$ cat src/rtl/fx2_byte_packetizer.sv
// Drains bytes from the DAQ FIFO into an FX2 slave-FIFO endpoint, one SLWR strobe per byte.
// Full packets are auto-committed by the FX2; short packets are closed with PKTEND on idle timeout or disable.
module fx2_byte_packetizer #(
    parameter int unsigned PKT_BYTES      = 512,
    parameter int unsigned CNT_W          = 10,
    parameter int unsigned TIMEOUT_CYCLES = 4096,
    parameter int unsigned TO_W           = 13
) (
    input  logic             rdclk,
    input  logic             PresetFull,
    input  logic             enable,
    input  logic [7:0]       fifo_q,
    input  logic             fifo_empty,
    output logic             fifo_rdreq,
    input  logic             fx2_full_n,
    output logic [7:0]       fx2_fd,
    output logic             fx2_slwr_n,
    output logic             fx2_pktend_n,
    output logic [CNT_W-1:0] byte_count,
    output logic [15:0]      pkt_count,
    output logic             busy
);

    localparam logic [CNT_W-1:0] LAST_BYTE = CNT_W'(PKT_BYTES - 1);
    localparam logic [TO_W-1:0]  TO_LIMIT  = TO_W'(TIMEOUT_CYCLES);

    typedef enum logic [2:0] {
        IDLE   = 3'd0,
        FETCH  = 3'd1,
        LATCH  = 3'd2,
        STROBE = 3'd3,
        FLUSH  = 3'd4
    } state_t;

    state_t           state_q, state_d;
    logic             rdreq_q, rdreq_d;
    logic [7:0]       fd_q, fd_d;
    logic             slwr_n_q, slwr_n_d;
    logic             pktend_n_q, pktend_n_d;
    logic [CNT_W-1:0] bc_q, bc_d;
    logic [15:0]      pc_q, pc_d;
    logic [TO_W-1:0]  to_q, to_d;
    logic             busy_q, busy_d;
    logic             flush_req;

    // State and output registers
    always_ff @(posedge rdclk or posedge PresetFull) begin
        if (PresetFull) begin
            state_q    <= IDLE;
            rdreq_q    <= 1'b0;
            fd_q       <= 8'd0;
            slwr_n_q   <= 1'b1;
            pktend_n_q <= 1'b1;
            bc_q       <= '0;
            pc_q       <= 16'd0;
            to_q       <= '0;
            busy_q     <= 1'b0;
        end else begin
            state_q    <= state_d;
            rdreq_q    <= rdreq_d;
            fd_q       <= fd_d;
            slwr_n_q   <= slwr_n_d;
            pktend_n_q <= pktend_n_d;
            bc_q       <= bc_d;
            pc_q       <= pc_d;
            to_q       <= to_d;
            busy_q     <= busy_d;
        end
    end

    // A short packet is closed only when it holds data, so no zero-length packets.
    assign flush_req = (bc_q != '0) && ((to_q == TO_LIMIT) || !enable);

    // Next-state and registered-output logic
    always_comb begin
        state_d    = state_q;
        rdreq_d    = 1'b0;
        fd_d       = fd_q;
        slwr_n_d   = 1'b1;
        pktend_n_d = 1'b1;
        bc_d       = bc_q;
        pc_d       = pc_q;
        to_d       = to_q;

        case (state_q)
            IDLE: begin
                if (flush_req) begin
                    state_d = FLUSH;
                end else if (enable && !fifo_empty && fx2_full_n) begin
                    state_d = FETCH;
                    rdreq_d = 1'b1;
                end else if ((bc_q != '0) && fifo_empty && (to_q < TO_LIMIT)) begin
                    to_d = to_q + TO_W'(1);
                end
            end
            FETCH: state_d = LATCH;
            // FIFO read data is valid the cycle after the pop.
            LATCH: begin
                fd_d    = fifo_q;
                state_d = STROBE;
            end
            STROBE: begin
                if (fx2_full_n) begin
                    slwr_n_d = 1'b0;
                    to_d     = '0;
                    state_d  = IDLE;
                    if (bc_q == LAST_BYTE) begin
                        bc_d = '0;
                        pc_d = pc_q + 16'd1;
                    end else begin
                        bc_d = bc_q + CNT_W'(1);
                    end
                end
            end
            FLUSH: begin
                if (fx2_full_n) begin
                    pktend_n_d = 1'b0;
                    bc_d       = '0;
                    pc_d       = pc_q + 16'd1;
                    to_d       = '0;
                    state_d    = IDLE;
                end
            end
            default: state_d = IDLE;
        endcase

        if (bc_q == '0) begin
            to_d = '0;
        end

        busy_d = (state_d != IDLE);
    end

    assign fifo_rdreq   = rdreq_q;
    assign fx2_fd       = fd_q;
    assign fx2_slwr_n   = slwr_n_q;
    assign fx2_pktend_n = pktend_n_q;
    assign byte_count   = bc_q;
    assign pkt_count    = pc_q;
    assign busy         = busy_q;

endmodule

$ cat config.mk
export PLATFORM = asap7
export DESIGN_NAME = fx2_byte_packetizer
export DESIGN_NICKNAME = d
export VERILOG_FILES = /design/src/rtl/fx2_byte_packetizer.sv
export SDC_FILE = /design/constraint.sdc
export NUM_CORES = 1
export LEC_CHECK = 0
export ABC_AREA = 1
export ABC_CLOCK_PERIOD_IN_PS = 382
export BUFFER_PORTS_ARGS = -buffer_cell BUFx2_ASAP7_75t_R
export CAP_MARGIN = 10
export CORE_MARGIN = 0.75
export CORE_UTILIZATION = 45
export CORNER = TC
export CTS_CLUSTER_SIZE = 14
export DETAILED_ROUTE_END_ITERATION = 7
export PLACE_DENSITY = 0.71
export SLEW_MARGIN = 30
export SYNTH_ARGS = -nofsm -noshare
export SYNTH_HDL_FRONTEND = slang
export SYNTH_SLANG_ARGS = --single-unit
$ cat constraint.sdc
# times in ps, capacitances in fF
create_clock -name rdclk -period 382 [get_ports rdclk]
set_clock_uncertainty 20 [all_clocks]
set_input_delay 38.2 -clock rdclk [delete_from_list [all_inputs] [get_ports rdclk]]
set_output_delay 38.2 -clock rdclk [all_outputs]
set_load 2 [all_outputs]
==> results of run 1 <==
-- flip-flops by register name, indices dropped and copies added, names as in the netlist --
signal	cells
pkt_count	16
to_q	13
byte_count	10
fx2_fd	8
state_q	3
busy	1
fifo_rdreq	1
fx2_pktend_n	1
fx2_slwr_n	1
-- Yosys cell counts --
| cell type | n | area (µm²) |
|---|---|---|
| AOI21x1 | 13 | 1.516 |
| OA21x2 | 4 | 0.4082 |
| AOI211x1 | 1 | 0.1750 |
| XOR2x2 | 19 | 3.047 |
| INVx2 | 5 | 0.2916 |
| NAND2x1 | 66 | 5.774 |
| NOR2x2 | 4 | 0.5832 |
| INVx1 | 63 | 2.756 |
| OR4x1 | 2 | 0.2041 |
| NOR2x1 | 42 | 3.674 |
| NOR3x1 | 6 | 0.9623 |
| AND2x4 | 1 | 0.1458 |
| BUFx4f | 1 | 0.1166 |
| AND4x1 | 4 | 0.4082 |
| AND3x1 | 15 | 1.312 |
| BUFx3 | 3 | 0.2624 |
| NAND3x1 | 7 | 1.123 |
| TIEHIx1 | 1 | 0.04374 |
| AND2x2 | 3 | 0.2624 |
| XNOR2x2 | 1 | 0.1604 |
| BUFx2 | 3 | 0.2187 |
| OR3x1 | 7 | 0.6124 |
| OAI21x1 | 37 | 4.316 |
| BUFx6f | 2 | 0.2916 |
| AND5x1 | 1 | 0.1166 |
| NAND2x2 | 4 | 0.5832 |
| DFFASRHQNx1 | 54 | 20.47 |
| AO21x1 | 17 | 1.487 |
-- cells in the final DEF (no fill, tap or decap) --
| cell type | netlist | routed |
|---|---|---|
| AOI211x1 | 1 | 1 |
| DFFASRHQNx1 | 54 | 54 |
| OR3x1 | 7 | 7 |
| BUFx4 | 0 | 5 |
| NAND3x1 | 7 | 7 |
| INVx3 | 0 | 1 |
| TIEHIx1 | 1 | 54 |
| INVx4 | 0 | 1 |
| NOR2x2 | 4 | 4 |
| AO21x1 | 17 | 17 |
| INVx2 | 5 | 6 |
| NOR3x1 | 6 | 6 |
| OAI21x1 | 37 | 37 |
| XOR2x2 | 19 | 19 |
| NAND2x1 | 66 | 66 |
| AND5x1 | 1 | 1 |
| AOI21x1 | 13 | 13 |
| OA21x2 | 4 | 4 |
| AND2x2 | 3 | 3 |
| AND3x1 | 15 | 15 |
| BUFx3 | 3 | 6 |
| BUFx2 | 3 | 71 |
| XNOR2x2 | 1 | 1 |
| NOR2x1 | 42 | 42 |
| INVx1 | 63 | 62 |
| AND4x1 | 4 | 4 |
| OR4x1 | 2 | 2 |
| NAND2x2 | 4 | 4 |
| AND2x4 | 1 | 1 |
-- cell type report --
type / count / area, µm² / area share [%]
Tie cell: 54 / 2.362 / 3.846
Inverter: 68 / 3.062 / 4.986
Tap cell: 78 / 2.274 / 3.704
Multi-Input combinational cell: 254 / 26.87 / 43.76
Timing Repair Buffer: 76 / 5.628 / 9.164
Clock buffer: 6 / 0.5832 / 0.9497
Sequential cell: 54 / 20.47 / 33.33
Clock inverter: 2 / 0.1604 / 0.2612
-- tightest hold or removal path, stage by stage --
cell and delay [ps]:
BUFx2 14, OR4x1 15, AO21x1 22, NAND2x1 11
-- cells by family (layout without fill, tap and decap cells) --
logic type,after synthesis,count (layout),synth area share (%)
simple gates,162,162,30.71
xor+xnor,20,20,6.250
compound gates,72,72,15.40
other cells,1,54,0.08523
flops,54,54,39.89
buf+inv,77,152,7.670
-- worst paths after layout --
| kind | start | endpoint | depth (start not counted) | slack [ps] |
|---|---|---|---|---|
| worst max register to register | state_q[0] | to_q[9] | 8 | 21 |
| worst min register to register | byte_count[8] | byte_count[8] | 1 | 42 |
| min in group asynchronous | PresetFull | fx2_fd[7] | 4 | 13 |
| worst max-delay path | state_q[0] | to_q[9] | 8 | 21 |
| worst min-delay path | fifo_empty | state_q[0] | 4 | 4 |
| max in group asynchronous | PresetFull | to_q[2] | 5 | 240 |
-- metal layers --
metal  routed length, µm  share of wire, %  GRT usage [%]  vias to the layer above
M7                     0                 0              0                        -
M6                     0                 0              0                        0
M5                    21               2.4          2.133                        0
M4                    67               7.5          2.220                       26
M3                   438                49          15.55                      147
M2                   359                40          17.45                     1985
M1                     -                 -              -                     1402
-- power by group through the flow --
stage,combinational [mW],sequential [mW],clock (mW)
2_1_floorplan,0.338,0.218,0
3_3_place_gp,0.374,0.230,0
3_5_place_dp,0.377,0.230,0
4_1_cts,0.382,0.226,0.0840
5_1_grt,0.401,0.229,0.0886
6_report,0.380,0.226,0.0834
-- repair_timing --
action                    CTS  global route
hold endpoints to repair   34             0
resized for setup           0             0
hold buffers               20             0
==> impl_metrics.py, run 1 <==
metrics = {
    "routing": {
        "wl_per_cell_um": 1.500,
        "ant_nets": 0,
        "drt-pass1-iter-count": 4,
        "drt_iter0_drc": 75,
        "num_vias": 3560,
        "wl_um": 888,
        "via_per_inst": 6.014,
        "drc": 0,
    },
    "clock_network": {
        "cts_buffers": 5,
        "postCtsSetupRepairBufs": 0,
        "path_clk_slew_ps": 29,
        "clock_sinks": 54,
        "cts_root_buffer": "BUFx4",
        "cts_max_level": 2,
        "clockBufferDepth": 2,
        "cts_tree": "built",
        "clkLatencyLatePin_ps": 61,
    },
    "hold_path": {
        "holdCritPathClass": "input port to register",
    },
    "pwr": {
        "p_sw_mw": 0.3406,
        "p_leak_nw": 43.88,
        "seqPwrFrac_pct": 32.8,
        "peakVddDrop_uv": 3629,
        "sw_frac_of_total_pct": 49.39,
        "fin_total_pwr_mw": 0.6897,
        "comb_power_share_pct": 55.1,
        "intPower_mw": 0.3490,
        "clkPwrFrac_pct": 12.1,
        "power_density_mw_per_mm2": 11230,
    },
    "yosys": {
        "ys_seq_elements": 54,
        "ys_warn_count": 1,
        "syn_inst": 386,
        "syn_area_um2": 51.32,
        "syn_area_per_cell_um2": 0.1330,
        "synth.yosys.seq_area_share_pct": 39.89,
        "yosysUniqueCellTypes": 28,
    },
    "timing": {
        "setup_slack_ps": 20.77,
        "setup_viol": 0,
        "fin_crit_sh_pct": 94.56,
        "finalMaxSlewViolations": 0,
        "period_minus_slack_ps": 361.2,
        "rsz0062_at_grt": "no",
        "max_freq_mhz": 2768,
        "hold_slack_ps": 3.837,
        "slew_headroom_pct": 56.15,
        "max_slew.worst_pin.slew_ps": 140.3,
        "tns_ps": 0,
        "final_hold_viol_count": 0,
    },
    "final_layout": {
        "design_area_um2": 61.41,
        "n_fill_cell": 608,
        "layout.cells.non_filler": 592,
        "post_route_cells_drive_above_1_share_pct": 24.51,
        "final_nets": 526,
        "antenna_cells": 0,
        "area_growth_pct": 19.66,
        "postLayoutCoreUtil_pct": 54.82,
    },
    "setup_path": {
        "crit_family": "simple AND/OR/NAND/NOR gates",
        "cp-start-kind": "register",
        "end_kind": "register",
        "crit_path_max_incr_delay_ps": 92,
        "path_cells": "INVx2, NAND3x1, NAND2x1, NOR2x1, OAI21x1, NAND2x2, AOI21x1, NOR2x2",
        "crit_fanout": 20,
        "worstPathRequired_ps": 406,
        "path_buf_inv": 1,
        "slowest_stage": "DFFASRHQNx1",
        "worstSetupPathType": "register to register",
        "crit_arrival_ps": 385,
    },
    "global_route": {
        "grt_pass1_wl_um": 1516,
        "grt_usage_pct": 7.631,
        "grt_max_degree": 27,
        "grt_pass1_vias": 3489,
        "overflow": 0,
    },
    "die": {
        "die_x_um": 12.18,
        "ioPinCount": 51,
        "rows": 39,
        "dieArea_um2": 148.3,
        "core_um2": 112.0,
        "initial_utilization_pct": 45.82,
        "die_h_um": 12.18,
    },
    "place": {
        "place_congestion": 0.5421,
        "port-buffer-count": 50,
        "dp.cells": 564,
        "post_dp_cell_area_um2": 59.21,
        "dp_slack_ps": 26.92,
        "dpl.hpwl_um": 692.9,
    },
    "flow_run": {
        "cap_violations": 0,
    },
    "run_status": {
        "outcome": "finished, final reports clean",
    },
}
Note: power is estimated with default switching activity, not from simulation.
==> run 2: changes to the inputs <==
--- a/config.mk
+++ b/config.mk
@@ -5,7 +5,6 @@
 export SDC_FILE = /design/constraint.sdc
 export NUM_CORES = 1
 export LEC_CHECK = 0
-export ABC_AREA = 1
 export ABC_CLOCK_PERIOD_IN_PS = 382
 export BUFFER_PORTS_ARGS = -buffer_cell BUFx2_ASAP7_75t_R
 export CAP_MARGIN = 10
@@ -14,7 +13,7 @@
 export CORNER = TC
 export CTS_CLUSTER_SIZE = 14
 export DETAILED_ROUTE_END_ITERATION = 7
-export PLACE_DENSITY = 0.71
+export PLACE_DENSITY = 0.72
 export SLEW_MARGIN = 30
 export SYNTH_ARGS = -nofsm -noshare
 export SYNTH_HDL_FRONTEND = slang
==> run 2 against run 1 <==
Effect of this change:
- synthesized cell count fell by 28%
- critical path depth did not move
- non-clock buffer count rose by 8
- hold slack improved by 0.77 ps
- clock-buffer cell count did not move
- combinational power fell by 26%
- synthesized area fell by 21%
- sequential power barely moved
- largest cell class is now sequential cells
==> impl_metrics.py, run 2 <==
metrics = {
    "timing": {
        "fin_crit_sh_pct": 94.02,
        "setup_viol": 0,
        "period_minus_slack_ps": 359.2,
        "max_freq_mhz": 2784,
        "rsz0062_at_grt": "no",
        "max_slew.worst_pin.slew_ps": 142.1,
        "slew_headroom_pct": 55.59,
        "tns_ps": 0,
        "final_hold_viol_count": 0,
        "finalMaxSlewViolations": 0,
    },
    "yosys": {
        "ys_seq_elements": 54,
        "syn_area_per_cell_um2": 0.1471,
        "synth_area_leaders": "DFFASRHQNx1 (50%), XNOR2x2 (6.7%), OR3x1 (5.2%)",
        "syn_area_um2": 40.74,
        "syn_inst": 277,
        "synthSimpleGateAreaFrac_pct": 23.91,
        "synth_top_cell_by_area": "DFFASRHQNx1",
        "synth_xor_area_share_pct": 7.552,
        "synth_commonest_cells": "DFFASRHQNx1 (54), INVx1 (47), OR3x1 (24)",
        "synth_top_area_share_pct": 50.25,
        "synth_compound_area_share_pct": 11.17,
        "synthAdderAreaFrac_pct": 0,
        "ys_warn_count": 1,
        "synthArstFlopShare_pct": 100.0,
        "yosysUniqueCellTypes": 32,
        "post-synth-top-count-cell": "DFFASRHQNx1",
        "synth.yosys.seq_area_share_pct": 50.25,
        "synth_comb_area_leader": "simple AND/OR/NAND/NOR gates",
        "synthFlopType": "DFFASRHQNx1",
    },
    "final_layout": {
        "n_fill_cell": 514,
        "multiInputGateArea_um2": 17.36,
        "antenna_cells": 0,
        "layout.cells.non_filler": 485,
        "final_cell_mix": "BUFx2 (82), DFFASRHQNx1 (54), TIEHIx1 (54)",
        "post_route_cells_drive_above_1_share_pct": 35.66,
        "final_nets": 427,
        "final_common_cell": "BUFx2",
        "largest_reg_flops": 16,
        "area_growth_pct": 26.38,
        "register_area_um2": 20.47,
    },
    "clock_network": {
        "clock_sinks": 54,
        "postCtsSetupRepairBufs": 0,
        "cts_tree": "built",
        "cts_buffers": 5,
        "clockBufferDepth": 2,
        "cts_resized": 0,
        "path_clk_slew_ps": 50,
        "ctsHoldBuffers": 24,
        "clkLatencyLatePin_ps": 60,
        "cts_root_buffer": "BUFx2",
        "cts_max_level": 2,
    },
    "setup_path": {
        "worstPathRequired_ps": 407,
        "worstSetupPathType": "register to register",
        "crit_fanout": 13,
        "r2r_slack_ps": 23,
        "end_kind": "register",
        "crit_arrival_ps": 384,
        "cp-startpoint": "state_q[2]",
        "r2r-start": "state_q[2]",
        "cp-start-kind": "register",
    },
    "pwr": {
        "p_leak_nw": 37.77,
        "power_density_mw_per_mm2": 11480,
        "peakVddDrop_uv": 4706,
        "fin_total_pwr_mw": 0.5910,
    },
    "die": {
        "die_x_um": 11.01,
        "initial_utilization_pct": 45.36,
        "rows": 35,
        "die_h_um": 11.01,
        "dieArea_um2": 121.3,
        "ioPinCount": 51,
        "core_um2": 89.81,
    },
    "routing": {
        "ant_nets": 0,
        "wirelength_m2_um": 285,
        "wl_per_cell_um": 1.452,
        "drc": 0,
        "m4_length_um": 56,
        "via_per_inst": 6.049,
        "num_vias": 2934,
        "drt-pass1-iter-count": 2,
        "dr_wl_m3_um": 344,
        "top_layer_used": "M5",
        "drt_iter0_drc": 57,
        "wl_um": 704,
    },
    "global_route": {
        "overflow": 0,
        "grt_max_degree": 40,
        "grt_pass1_wl_um": 1174,
        "grt_usage_pct": 7.197,
        "grt_pass1_vias": 2703,
    },
    "hold_path": {
        "holdCritPathClass": "input port to register",
        "min-delay-start": "fifo_q[0]",
    },
    "place": {
        "dp.cells": 450,
        "dpl.hpwl_um": 513,
        "place_congestion": 0.5510,
        "port-buffer-count": 50,
    },
    "run_status": {
        "outcome": "finished, final reports clean",
    },
    "flow_run": {
        "cap_violations": 0,
    },
}
==> run 2: logic make-up (layout without fill, tap and decap cells) <==
family | after synthesis | in the layout
compound gates | 42 | 42
xor+xnor | 19 | 19
buf+inv | 56 | 141
flops | 54 | 54
other cells | 1 | 54
simple gates | 105 | 105
==> run 2: metrics by stage <==
| step | hold WS (ps) | worst slack [ps] | utilization, % | cell area, µm² |
|---|---|---|---|---|
| after detailed placement | 35.53 | 34.22 | 54.29 | 48.76 |
| after CTS | 0.03367 | 27.37 | 57.08 | 51.26 |
| after floorplan | 16.17 | 34.73 | - | 43.05 |
| after global placement | 35.81 | 38.97 | 54.29 | 48.76 |
| final | 4.606 | 22.84 | 57.32 | 51.48 |
| after global routing | 0.02402 | 15.03 | 57.32 | 51.48 |
==> run 2: per-layer routing <==
metal | global-route usage, % | vias up
M7 | 0 | -
M6 | 0 | 0
M5 | 1.926 | 0
M4 | 1.886 | 30
M3 | 14.23 | 144
M2 | 17.23 | 1628
M1 | - | 1132
==> run 2: report_power, final <==
part           internal, mW  total [mW]  leakage [nW]  switching (mW)
Combinational         0.134       0.283          28.2           0.148
Sequential            0.183       0.227          8.73          0.0433
Clock                0.0275      0.0818         0.878          0.0543
==> run 2: critical path, stage by stage, from the launching register on <==
cell and delay, ps:
DFFASRHQNx1 91, INVx2 16, AND4x1 39, INVx1 17, BUFx3 30, AO21x1 34, OR4x1 45, XNOR2x2 31
AND2x2 19
==> run 2: path summary, 6_finish.rpt <==
check / to / cells past startpoint
min in group asynchronous: fx2_pktend_n / 6
setup reg to reg: byte_count[8] / 8
hold reg to reg: pkt_count[15] / 1
setup / recovery: byte_count[8] / 8
max in group asynchronous: pkt_count[9] / 7
hold / removal: fx2_fd[0] / 4
==> run 2: final cells by class <==
| class | instances | share of cell area (%) |
|---|---|---|
| Tie cell | 54 | 4.588 |
| Inverter | 49 | 4.276 |
| Tap cell | 70 | 3.965 |
| Clock inverter | 2 | 0.3682 |
| Clock buffer | 6 | 1.105 |
| Sequential cell | 54 | 39.76 |
| Multi-Input combinational cell | 166 | 33.73 |
| Timing Repair Buffer | 84 | 12.21 |
